--- src/rtl/alu_pkg.sv ---
// Shared types and constants for the 4-bit logic unit front end.
//   ld_state_t : operand loader FSM encoding (2'b11 unused, recovers to WAIT_A)
//   OPND_W     : default operand width
package alu_pkg;

  localparam int OPND_W = 4;

  typedef enum logic [1:0] {
    WAIT_A = 2'b00,
    WAIT_B = 2'b01,
    READY  = 2'b10
  } ld_state_t;

endpackage

--- src/rtl/operand_loader_btn_pulse.sv ---
// btn_pulse: turns the asynchronous load button into a single-cycle load_pulse.
// Ports:
//   clk        in  system clock
//   rst        in  synchronous active-high reset
//   btn        in  asynchronous push button, active-high
//   load_pulse out one-cycle pulse per accepted press
// Build option: DEBOUNCE_EN adds a stable-high qualification of DEB_CYCLES cycles.
module btn_pulse #(
  parameter int DEB_CYCLES = 4
) (
  input  logic clk,
  input  logic rst,
  input  logic btn,
  output logic load_pulse
);

  logic sync1_q, sync2_q;

  always_ff @(posedge clk) begin
    if (rst) begin
      sync1_q <= 1'b0;
      sync2_q <= 1'b0;
    end else begin
      sync1_q <= btn;
      sync2_q <= sync1_q;
    end
  end

`ifdef DEBOUNCE_EN
  localparam int DW = $clog2(DEB_CYCLES + 1);
  localparam logic [DW-1:0] DEB_LOAD = DW'(DEB_CYCLES);

  logic [DW-1:0] cnt_q, cnt_d;
  logic          pulse_q, pulse_d;

  // Down-counter reloads while the button is low and parks at zero once the
  // press is qualified, so a long hold fires exactly once.
  always_comb begin
    cnt_d   = cnt_q;
    pulse_d = 1'b0;
    if (!sync2_q) begin
      cnt_d = DEB_LOAD;
    end else if (cnt_q != '0) begin
      cnt_d   = cnt_q - 1'b1;
      pulse_d = (cnt_q == DW'(1));
    end
  end

  always_ff @(posedge clk) begin
    if (rst) begin
      cnt_q   <= DEB_LOAD;
      pulse_q <= 1'b0;
    end else begin
      cnt_q   <= cnt_d;
      pulse_q <= pulse_d;
    end
  end

  assign load_pulse = pulse_q;
`else
  logic sync3_q;

  always_ff @(posedge clk) begin
    if (rst) sync3_q <= 1'b0;
    else     sync3_q <= sync2_q;
  end

  assign load_pulse = sync2_q & ~sync3_q;
`endif

endmodule

--- src/rtl/operand_loader.sv ---
// operand_loader: captures operand A then operand B from a shared switch bus
// on successive button presses and offers the pair with a valid/ready handshake.
// Ports:
//   clk, rst           system clock, synchronous active-high reset
//   sw                 operand value from switches
//   btn_load           asynchronous load button
//   clr                synchronous soft clear (keeps pair_count)
//   op_ready           consumer accepts the pair
//   A_num, B_num       registered operands
//   op_valid           pair complete and stable
//   state_o            FSM state (alu_pkg::ld_state_t encoding)
//   pair_count         handshakes completed, wraps modulo 2**CNT_W
// Build option: DEBOUNCE_EN (handled inside btn_pulse).
//
// state  | meaning
// WAIT_A | waiting for the press that loads operand A
// WAIT_B | A held, waiting for the press that loads operand B
// READY  | pair presented, op_valid high until op_ready
module operand_loader
  import alu_pkg::*;
#(
  parameter int WIDTH      = OPND_W,
  parameter int CNT_W      = 4,
  parameter int DEB_CYCLES = 4
) (
  input  logic             clk,
  input  logic             rst,
  input  logic [WIDTH-1:0] sw,
  input  logic             btn_load,
  input  logic             clr,
  input  logic             op_ready,
  output logic [WIDTH-1:0] A_num,
  output logic [WIDTH-1:0] B_num,
  output logic             op_valid,
  output logic [1:0]       state_o,
  output logic [CNT_W-1:0] pair_count
);

  logic load_pulse;

  btn_pulse #(
    .DEB_CYCLES (DEB_CYCLES)
  ) u_btn_pulse (
    .clk        (clk),
    .rst        (rst),
    .btn        (btn_load),
    .load_pulse (load_pulse)
  );

  ld_state_t        state_q, state_d;
  logic [WIDTH-1:0] a_q, a_d;
  logic [WIDTH-1:0] b_q, b_d;
  logic [CNT_W-1:0] cnt_q, cnt_d;
  logic             valid_q, valid_d;

  always_comb begin
    state_d = state_q;
    a_d     = a_q;
    b_d     = b_q;
    cnt_d   = cnt_q;
    if (clr) begin
      state_d = WAIT_A;
      a_d     = '0;
      b_d     = '0;
    end else begin
      case (state_q)
        WAIT_A: if (load_pulse) begin
          state_d = WAIT_B;
          a_d     = sw;
        end
        WAIT_B: if (load_pulse) begin
          state_d = READY;
          b_d     = sw;
        end
        // Loads arriving here are dropped, not queued.
        READY: if (op_ready) begin
          state_d = WAIT_A;
          cnt_d   = cnt_q + 1'b1;
        end
        default: state_d = WAIT_A;
      endcase
    end
    valid_d = (state_d == READY);
  end

  always_ff @(posedge clk) begin
    if (rst) begin
      state_q <= WAIT_A;
      a_q     <= '0;
      b_q     <= '0;
      cnt_q   <= '0;
      valid_q <= 1'b0;
    end else begin
      state_q <= state_d;
      a_q     <= a_d;
      b_q     <= b_d;
      cnt_q   <= cnt_d;
      valid_q <= valid_d;
    end
  end

  assign A_num      = a_q;
  assign B_num      = b_q;
  assign op_valid   = valid_q;
  assign state_o    = state_q;
  assign pair_count = cnt_q;

endmodule

--- config.mk ---
export PLATFORM = ihp-sg13g2
export DESIGN_NAME = operand_loader
export DESIGN_NICKNAME = d
export VERILOG_FILES = /design/src/rtl/alu_pkg.sv /design/src/rtl/operand_loader_btn_pulse.sv /design/src/rtl/operand_loader.sv
export SDC_FILE = /design/constraint.sdc
export NUM_CORES = 1
export LEC_CHECK = 0
export ABC_CLOCK_PERIOD_IN_PS = 950
export BUFFER_PORTS_ARGS = -buffer_cell sg13g2_buf_1
export CAP_MARGIN = 20
export CORE_MARGIN = 25
export CORE_UTILIZATION = 30
export DETAILED_ROUTE_END_ITERATION = 7
export GPL_TIMING_DRIVEN = 1
export SLEW_MARGIN = 30
export SYNTH_ARGS = -nofsm -noshare
export SYNTH_HDL_FRONTEND = slang
export SYNTH_SLANG_ARGS = --single-unit
--- constraint.sdc ---
create_clock -name clk -period 0.95 [get_ports clk]
set_clock_uncertainty 0.15 [all_clocks]
set_input_delay 0.095 -clock clk [delete_from_list [all_inputs] [get_ports clk]]
set_output_delay 0.095 -clock clk [all_outputs]
set_load 0.02 [all_outputs]
==> results of run 1 <==
sequential cells by signal, summed over array words and instances (netlist names):
signal,count
pair_count,4
op_valid,1
B_num,4
u_btn_pulse.sync3_q,1
u_btn_pulse.sync1_q,1
state_o,1
A_num,4
u_btn_pulse.sync2_q,1
critical path: stages, from the launching register on:
cell	delay (ns)
dfrbpq_1	0.18
nor2b_2	0.13
nand3b_1	0.12
buf_2	0.12
mux2_1	0.13
Yosys cell counts:
library cell,count,area (µm²)
nor4_2,1,21.8
or2_1,1,9.07
nand2_1,1,7.26
o21ai_1,1,9.07
buf_2,2,18.1
buf_1,2,14.5
a21oi_1,2,18.1
and2_1,13,118
tiehi,1,7.26
or3_1,1,12.7
dfrbpq_1,17,833
nand2b_2,1,14.5
buf_4,1,14.5
nand3b_1,1,12.7
nand2b_1,1,9.07
nor3_1,3,27.2
nor2b_1,5,45.4
inv_1,3,16.3
mux2_1,11,200
nor2_1,5,36.3
nor2b_2,1,12.7
xnor2_1,1,14.5
nor2_2,1,10.9
worst paths after layout:
check,start,end,slack [ns],cells past startpoint
worst max-delay path,u_btn_pulse.sync2_q,B_num[2],0.001,4
worst min-delay path,sw[2],A_num[2],0.03,3
worst max register to register,u_btn_pulse.sync2_q,B_num[2],0.001,4
worst min register to register,u_btn_pulse.sync1_q,u_btn_pulse.sync2_q,0.11,1
cells by family after synthesis:
| logic type | count (synthesis) | synth area share (%) |
|---|---|---|
| xor+xnor | 1 | 0.979 |
| simple gates | 35 | 22.8 |
| other cells | 1 | 0.490 |
| mux | 11 | 13.5 |
| compound gates | 3 | 1.84 |
| flops | 17 | 56.2 |
| buf+inv | 8 | 4.28 |
layout make-up:
type | count | area (µm²)
Clock buffer | 5 | 72.6
Clock inverter | 3 | 16.3
Fill cell | 302 | 2740
Inverter | 3 | 16.3
Multi-Input combinational cell | 50 | 595
Sequential cell | 17 | 836
Tie cell | 17 | 123
Timing Repair Buffer | 41 | 334
what timing repair did:
action	CTS	global route
endpoints found under the setup margin	5	12
gates resized for setup	1	6
hold buffers	3	0
hold endpoints to repair	3	0
pin swaps	1	5
setup buffers	5	2
metrics by stage:
stage / instances / total power (W) / util, %
floorplan: 92 / 0.00103 / -
global placement: 118 / 0.00104 / 37.6
detailed placement: 118 / 0.00104 / 37.6
CTS: 134 / 0.00143 / 41.4
global route: 136 / 0.00147 / 42.1
finish: 136 / 0.00142 / 42.1
report_power, final:
| group | total [W] | switching (W) | internal (W) |
|---|---|---|---|
| Combinational | 0.0000657 | 0.0000340 | 0.0000317 |
| Clock | 0.000376 | 0.000173 | 0.000203 |
| Sequential | 0.000979 | 0.00000194 | 0.000977 |
| Total | 0.00142 | 0.000209 | 0.00121 |
cells in the final DEF, fill, tap and decap left out:
master,count
buf_1,33
tiehi,17
dfrbpq_1,15
and2_1,12
mux2_1,11
inv_1,6
nor2b_1,5
buf_4,5
buf_2,5
nor2_1,4
dlygate4sd3_1,3
nor2_2,2
a21oi_1,2
nor3_1,2
dfrbpq_2,2
nor2b_2,1
nand3b_1,1
nand2b_2,1
or2_1,1
nand2b_1,1
o21ai_1,1
or3_1,1
xnor2_1,1
and2_2,1
nand2_2,1
nor3_2,1
nor4_2,1
routing by layer:
metal	wire length (µm)	GRT usage (%)	share of wire [%]	vias up
Metal3	1470	5.00	53	2
Metal5	0	0	0	-
Metal2	1320	6.64	47	263
Metal1	-	-	-	360
Metal4	3	0	0.11	0
==> run metrics, run 1 <==
status complete, no violations; Routed WL 2.79 mm; H-tree depth 2; Fin Setup TNS 0 ns; Sinks on Clock Net 17; placed cell areas between 1500 and 2000 µm²; Worst-Skew Late Latency 0.19 ns; final worst slack 0.00148 ns; first-pass iteration count of the detailed router 3; Critical Path RT 0.87 ns; Tmin final 0.949 ns; Worst Path Max Fanout 3; GPL Wtd Cong around 0.52; die area between 10,000 and 15,000 µm²; leakage power around 180 nW; Avg Cell Area, Syn 19.5 µm²; power density over cell area 712 nW/µm²; flops & latches, synth 17; Well Taps 0; Max Clk Rate about 1.1 GHz; Tcrit/Tclk final around 100%; DR vias 625; pre-CTS WS -0.0112 ns; All-Layer GR Usage 2.87%; sequential share of the synthesized area approximately 56%; worst rel slew slack 94.6%; Final Hold Fails 0; Die Span Y 120 µm; Distinct cells, synth 23; first-pass GRT wire length 4.23 mm; clk buf depth 2; IO Pins 24; Peak VDD IR ~0.0054 V; routed len/inst 20.5 µm; remaining global-route overflow 0; FP Rows 18; DRC viols 0; max-cap viol count 0; hold slack around 0.026 ns; starting density of the core 31.3%; Routed Antenna Nets 0; Reg clk slew, reported paths about 0.04 ns; fin area 1990 µm²; CP Capture Type flop; I/O Buffers 23; Die W 120 µm; initial antenna violation count 0; Slew Viols, Final 0; HP Class primary input to flop; vias in the first global route 673; Worst EP arrival 0.87 ns; Root Driver buf_4; startpoint type of the worst setup path flop; YS warnings 1; area grow syn2layout 34.5%; total core area 4740 µm²; CTS tree built; Inserted Diodes 0; Via density between 4 and 5; worst slew pin tran 0.135 ns; largest net degree at the start of global routing 9; TritonCTS buffer count 5; Mapped Cells 76; DR iter-0 viols 29; mapped cell area 1480 µm²; WS Path Type flop to flop; RSZ-0062 raised after global routing yes; share of cells above drive strength 1 between 10% and 20%; final setup fails 0; max-fanout violation count 0; fin nets 144; DP Wirelength 2.16 mm
(Power assumes the default switching activity.)
==> run 2, diff against run 1 <==
--- a/config.mk
+++ b/config.mk
@@ -12,6 +12,7 @@
 export CORE_UTILIZATION = 30
 export DETAILED_ROUTE_END_ITERATION = 7
 export GPL_TIMING_DRIVEN = 1
+export SETUP_SLACK_MARGIN = 0.4
 export SLEW_MARGIN = 30
 export SYNTH_ARGS = -nofsm -noshare
 export SYNTH_HDL_FRONTEND = slang
==> run metrics, run 2 (synthesis results as in run 1) <==
largest net degree at the start of global routing 9 (unchanged); clk buf depth 2 (unchanged); fin area 2430 µm² (+22%); switching pwr 0.000207 W (-1.0%); Worst-Skew Late Latency 0.18 ns (about the same); Tot Pwr 0.00143 W (+0.39%); Tcrit/Tclk final 98.3% (-1.5 points); DRC viols 0 (unchanged); Tmin final 0.934 ns (-0.0143 ns); DR vias 661 (+5.8%); Worst Path Max Fanout 6 (+3); dpl cells 119 (+0.85%); WP depth 3 (-1); HP Class primary input to flop; Worst EP arrival 0.85 ns (-0.02 ns); Routed WL 3.10 mm (+11%); startpoint type of the worst setup path flop; Critical Path RT 0.87 ns (about the same); vias in the first global route 663 (-1.5%); post-route insts no fill 142 (+4.4%); first-pass GRT wire length 4.39 mm (+3.9%); CP Capture Type flop; worst rel slew slack 95.0% (+0.36 points); Sinks on Clock Net 17 (unchanged); FP Rows 18 (unchanged); reg2reg setup slack 0.02 ns (about the same); share of cells above drive strength 1 37.3% (+23 points); most frequent cells in the layout 23 x buf_1, 17 x tiehi, 14 x dfrbpq_2, 14 x buf_8, 12 x and2_1; Peak VDD IR 0.00353 V (-35%); CTS tree built; first-pass iteration count of the detailed router 3 (unchanged); Cell Chain, Critical Path nand2b_2, nor4_2, mux2_1; failing checks hold timing; remaining global-route overflow 0 (unchanged); total core area 4740 µm² (unchanged); GPL Wtd Cong 0.526 (+1.7%); routed len/inst 21.8 µm (+6.3%); WS Path Type flop to flop; All-Layer GR Usage 3.00% (+0.14 points); slowest stage delay, CP 0.20 ns (+0.02 ns); Via density 4.65 (+1.3%); DR iter-0 viols 15 (-48%); status finished, violations left; Sequential Power Share 68.9% (about the same); R2R Path End pair_count[3]; Routed Antenna Nets 0 (unchanged); CP Buf/Inv Count 0 (-1); CP startpoint state_o[0]; power density over cell area 587 nW/µm² (-18%); Inserted Diodes 0 (unchanged); Die Span Y 120 µm (unchanged); worst slew pin tran 0.126 ns (-0.00909 ns); delay-heaviest family, CP simple AND/OR/NAND/NOR gates; fin nets 150 (+4.2%); TritonCTS buffer count 5 (unchanged); hold slack -0.0976 ns (-0.124 ns); DP Wirelength 2.26 mm (+4.7%); I/O Buffers 23 (unchanged); hold path start btn_load; Root Driver buf_4; worst r2r path cells 3 (-1); Max Clk Rate 1.07 GHz (+1.5%); commonest non-fill, non-tap cell in the layout buf_1; Reg clk slew, reported paths 0.04 ns (about the same); area grow syn2layout 63.8%; die area 14,500 µm² (unchanged); H-tree depth 2 (unchanged); Final Hold Fails 2 (+2); RSZ-0062 raised after global routing yes; CP max-delay cell dfrbpq_2; leakage power 165 nW (-7.7%); Sw Ratio 14.5% (-0.21 points); final setup fails 0 (unchanged); crit path capture pair_count[3]; max-fanout violation count 0 (unchanged); logic gate share of total power 5.1% (+0.5 points); Well Taps 0 (unchanged); Slew Viols, Final 0 (unchanged); IO Pins 24 (unchanged); max-cap viol count 0 (unchanged); starting density of the core 31.3% (unchanged); Fin Setup TNS 0 ns (unchanged); placed cell areas 1810 µm² (+1.5%); clock power share 26.0% (-0.5 points); Die W 120 µm (unchanged); Int Pwr 0.00122 W (+0.63%); RR Startpoint state_o[0]; initial antenna violation count 0 (unchanged); fill cell count 277 (-8.3%)
==> run 2: cell count changes in the layout (fill, tap and decap cells not counted), sizes merged <==
cell,previous run,this run
buf,43,52
dlygate4sd3,3,0
==> run 2: cell type report <==
type                    instances  area, µm²  share of cell area [%]
inverters                       3       16.3                   0.673
repair buffers                 47        733                    30.2
clock inverters                 3       16.3                   0.673
clock buffers                   5       72.6                    2.99
tie cells                      17        123                    5.08
flip-flops and latches         17        858                    35.4
multi-input cells              50        608                    25.0
==> run 2: timing repair <==
action / CTS / global route
gates resized for setup: 48 / 10
pin swaps: 3 / 6
gates cloned: 0 / 0
endpoints found under the hold margin: 2 / 1
endpoints found under the setup margin: 32 / 30
setup buffers: 8 / 7
==> run 2: metal layers <==
layer	routed length [µm]	global-route usage [%]
Metal5	0	0
Metal4	17	0
Metal3	1480	4.93
Metal2	1610	7.36
==> run 2: stage by stage <==
| stage | hold slack [ns] | setup slack (ns) | util [%] |
|---|---|---|---|
| 6_report | -0.0976 | 0.0157 | 51.3 |
| 2_1_floorplan | 0.0351 | 0.0284 | - |
| 5_1_grt | -0.102 | -0.0371 | 51.3 |
| 3_5_place_dp | 0.0940 | 0.00422 | 38.2 |
| 4_1_cts | -0.105 | 0.0200 | 47.5 |
| 3_3_place_gp | 0.0925 | 0.0246 | 38.2 |
==> run 2: power by group through the flow <==
stage | registers (W) | clock network, W | logic [W]
floorplan | 0.000992 | 0 | 0.0000357
global placement | 0.000990 | 0 | 0.0000548
detailed placement | 0.000990 | 0 | 0.0000567
CTS | 0.000982 | 0.000384 | 0.0000637
global route | 0.000982 | 0.000422 | 0.0000804
finish | 0.000983 | 0.000371 | 0.0000727
==> run 2: worst min path at each step <==
stage / to / slack (ns) / cells past startpoint
after floorplan: u_btn_pulse.sync1_q / 0.04 / 1
after global placement: u_btn_pulse.sync1_q / 0.09 / 2
after detailed placement: u_btn_pulse.sync1_q / 0.09 / 2
after CTS: u_btn_pulse.sync1_q / -0.10 / 2
after global routing: u_btn_pulse.sync1_q / -0.10 / 2
final: u_btn_pulse.sync1_q / -0.1 / 2
==> run 3, diff against run 2 <==
--- a/config.mk
+++ b/config.mk
@@ -8,10 +8,14 @@
 export ABC_CLOCK_PERIOD_IN_PS = 950
 export BUFFER_PORTS_ARGS = -buffer_cell sg13g2_buf_1
 export CAP_MARGIN = 20
+export CELL_PAD_IN_SITES_DETAIL_PLACEMENT = 1
+export CELL_PAD_IN_SITES_GLOBAL_PLACEMENT = 2
 export CORE_MARGIN = 25
 export CORE_UTILIZATION = 30
 export DETAILED_ROUTE_END_ITERATION = 7
+export GPL_ROUTABILITY_DRIVEN = 0
 export GPL_TIMING_DRIVEN = 1
+export PLACE_DENSITY_LB_ADDON = 0.1
 export SETUP_SLACK_MARGIN = 0.4
 export SLEW_MARGIN = 30
 export SYNTH_ARGS = -nofsm -noshare
==> run metrics, run 3 (synthesis results as in run 1) <==
logic gate share of total power 4.8% (-0.3 points); max-cap viol count 0 (unchanged); commonest non-fill, non-tap cell in the layout buf_1; first-pass iteration count of the detailed router 2 (-1); Well Taps 0 (unchanged); CP max-delay cell dfrbpq_2; worst r2r path cells 4 (+1); routed len/inst 22.0 µm (+0.51%); vias in the first global route 727 (+9.7%); Worst Hold Depth 2 (unchanged); DR vias 634 (-4.1%); RR Startpoint state_o[0]; power density over cell area 591 nW/µm² (+0.68%); H-tree depth 2 (unchanged); Tcrit/Tclk final 98.1% (-0.22 points); largest net degree at the start of global routing 9 (unchanged); worst slew pin tran 0.144 ns (+0.0179 ns); Metal2 WL 1.82 mm (+13%); R2R Path End pair_count[2]; starting density of the core 31.3% (unchanged); hold path start btn_load; clock power share 26.7% (+0.7 points); post-route insts no fill 141 (-0.70%); Int Pwr 0.00122 W (-0.27%); Sinks on Clock Net 17 (unchanged); DR iter-0 viols 18 (+3); wire length on Metal4 12 µm (-29%); Final Hold Fails 2 (unchanged); Reg clk slew, reported paths 0.04 ns (about the same); slowest stage delay, CP 0.20 ns (about the same); leakage power 156 nW (-5.6%); clk buf depth 2 (unchanged); Critical Path RT 0.87 ns (about the same); initial antenna violation count 0 (unchanged); status finished, violations left; CTS tree built; DP Wirelength 2.23 mm (-1.5%); Max Clk Rate 1.07 GHz (+0.23%); most frequent cells in the layout 21 x buf_1, 17 x tiehi, 14 x buf_8; HP Class primary input to flop; DRC viols 0 (unchanged); switching pwr 0.000218 W (+5.3%); Die Span Y 120 µm (unchanged); Hold EP u_btn_pulse.sync1_q; Worst Path Max Fanout 5 (-1); top sig layer Metal4; Worst-Skew Late Latency 0.19 ns (about the same); Tot Pwr 0.00143 W (+0.53%); Peak VDD IR 0.00328 V (-7.1%); failing checks hold timing; Routed Antenna Nets 0 (unchanged); Tmin final 0.932 ns (-0.00211 ns); area grow syn2layout 63.5%; worst rel slew slack 94.3% (-0.71 points); FP Rows 18 (unchanged); hold slack -0.0979 ns (-0.000277 ns); remaining global-route overflow 0 (unchanged); share of cells above drive strength 1 38.3% (+0.97 points); startpoint type of the worst setup path flop; dpl cells 120 (+0.84%); Die W 120 µm (unchanged); fin nets 149 (-0.67%); final setup fails 0 (unchanged); max-fanout violation count 0 (unchanged); Sw Ratio 15.2% (+0.69 points); Metal3 WL 1.26 mm (-14%); Slew Viols, Final 0 (unchanged); reg2reg setup slack 0.02 ns (about the same); I/O Buffers 23 (unchanged); Routed WL 3.10 mm (-0.19%); area of the multi-input gates 611 µm² (+0.60%); FF+latch area 856 µm² (-0.21%); Via density 4.50 (-3.4%); WS Path Type flop to flop; IO Pins 24 (unchanged); RSZ-0062 raised after global routing yes; Cell Chain, Critical Path nand2b_2, buf_8, nor3_2, mux2_1; Sequential Power Share 68.5% (-0.4 points); Inserted Diodes 0 (unchanged); All-Layer GR Usage 3.07% (+0.072 points); TritonCTS buffer count 5 (unchanged); Root Driver buf_4; total core area 4740 µm² (unchanged); die area 14,500 µm² (unchanged); fill cell count 312 (+13%); Worst EP arrival 0.85 ns (about the same); CP Capture Type flop; first-pass GRT wire length 4.56 mm (+3.9%)
run 3: layout make-up:
type,count,share of cell area (%)
clock buffers,5,2.99
clock inverters,3,0.674
inverters,3,0.674
multi-input cells,50,25.2
flip-flops and latches,17,35.3
tie cells,17,5.09
repair buffers,46,30.0
run 3: per-stage QoR:
stage | setup TNS [ns] | hold slack, ns | cell area [µm²] | utilization, % | worst slack, ns
after floorplan | 0 | 0.0351 | 1620 | - | 0.0284
after CTS | 0 | -0.100 | 2210 | 46.6 | 0.00503
after detailed placement | -0.000201 | 0.0966 | 1820 | 38.4 | -0.000201
final | 0 | -0.0979 | 2420 | 51.2 | 0.0178
after global placement | 0 | 0.0926 | 1820 | 38.4 | 0.00149
after global routing | -0.234 | -0.113 | 2420 | 51.2 | -0.0596
run 3: worst max-delay path, delay by kind of cell, from the launching register on:
family                 cells  cell delay (ns)
DFF                        1             0.20
and+or+nand+nor            2             0.20
muxes                      1             0.17
buffers and inverters      1             0.10
run 3: power by group through the flow:
stage          combinational (W)  sequential [W]  clock [W]
5_1_grt                0.0000782        0.000980   0.000440
2_1_floorplan          0.0000357        0.000992          0
4_1_cts                0.0000645        0.000981   0.000390
3_5_place_dp           0.0000573        0.000990          0
3_3_place_gp           0.0000570        0.000990          0
6_report               0.0000693        0.000982   0.000382
run 3: how the worst max path moves through the flow:
stage / startpoint / to / depth (start not counted)
2_1_floorplan: state_o[0] / pair_count[3] / 3
3_3_place_gp: state_o[0] / pair_count[3] / 3
3_5_place_dp: state_o[0] / pair_count[3] / 3
4_1_cts: state_o[0] / pair_count[3] / 3
5_1_grt: u_btn_pulse.sync2_q / B_num[1] / 4
6_report: state_o[0] / pair_count[2] / 4
run 3: metal layers:
layer / up-vias / global-route usage [%]
Metal1: 369 / -
Metal2: 263 / 7.99
Metal3: 2 / 4.70
Metal4: 0 / 0
Metal5: - / 0
run 3: timing repair:
| action | 4_1_cts | 5_1_grt |
|---|---|---|
| resized for setup | 43 | 16 |
| setup endpoints to repair | 32 | 30 |
| pin swaps | 3 | 4 |
| setup buffers | 7 | 6 |
| hold endpoints to repair | 2 | 1 |
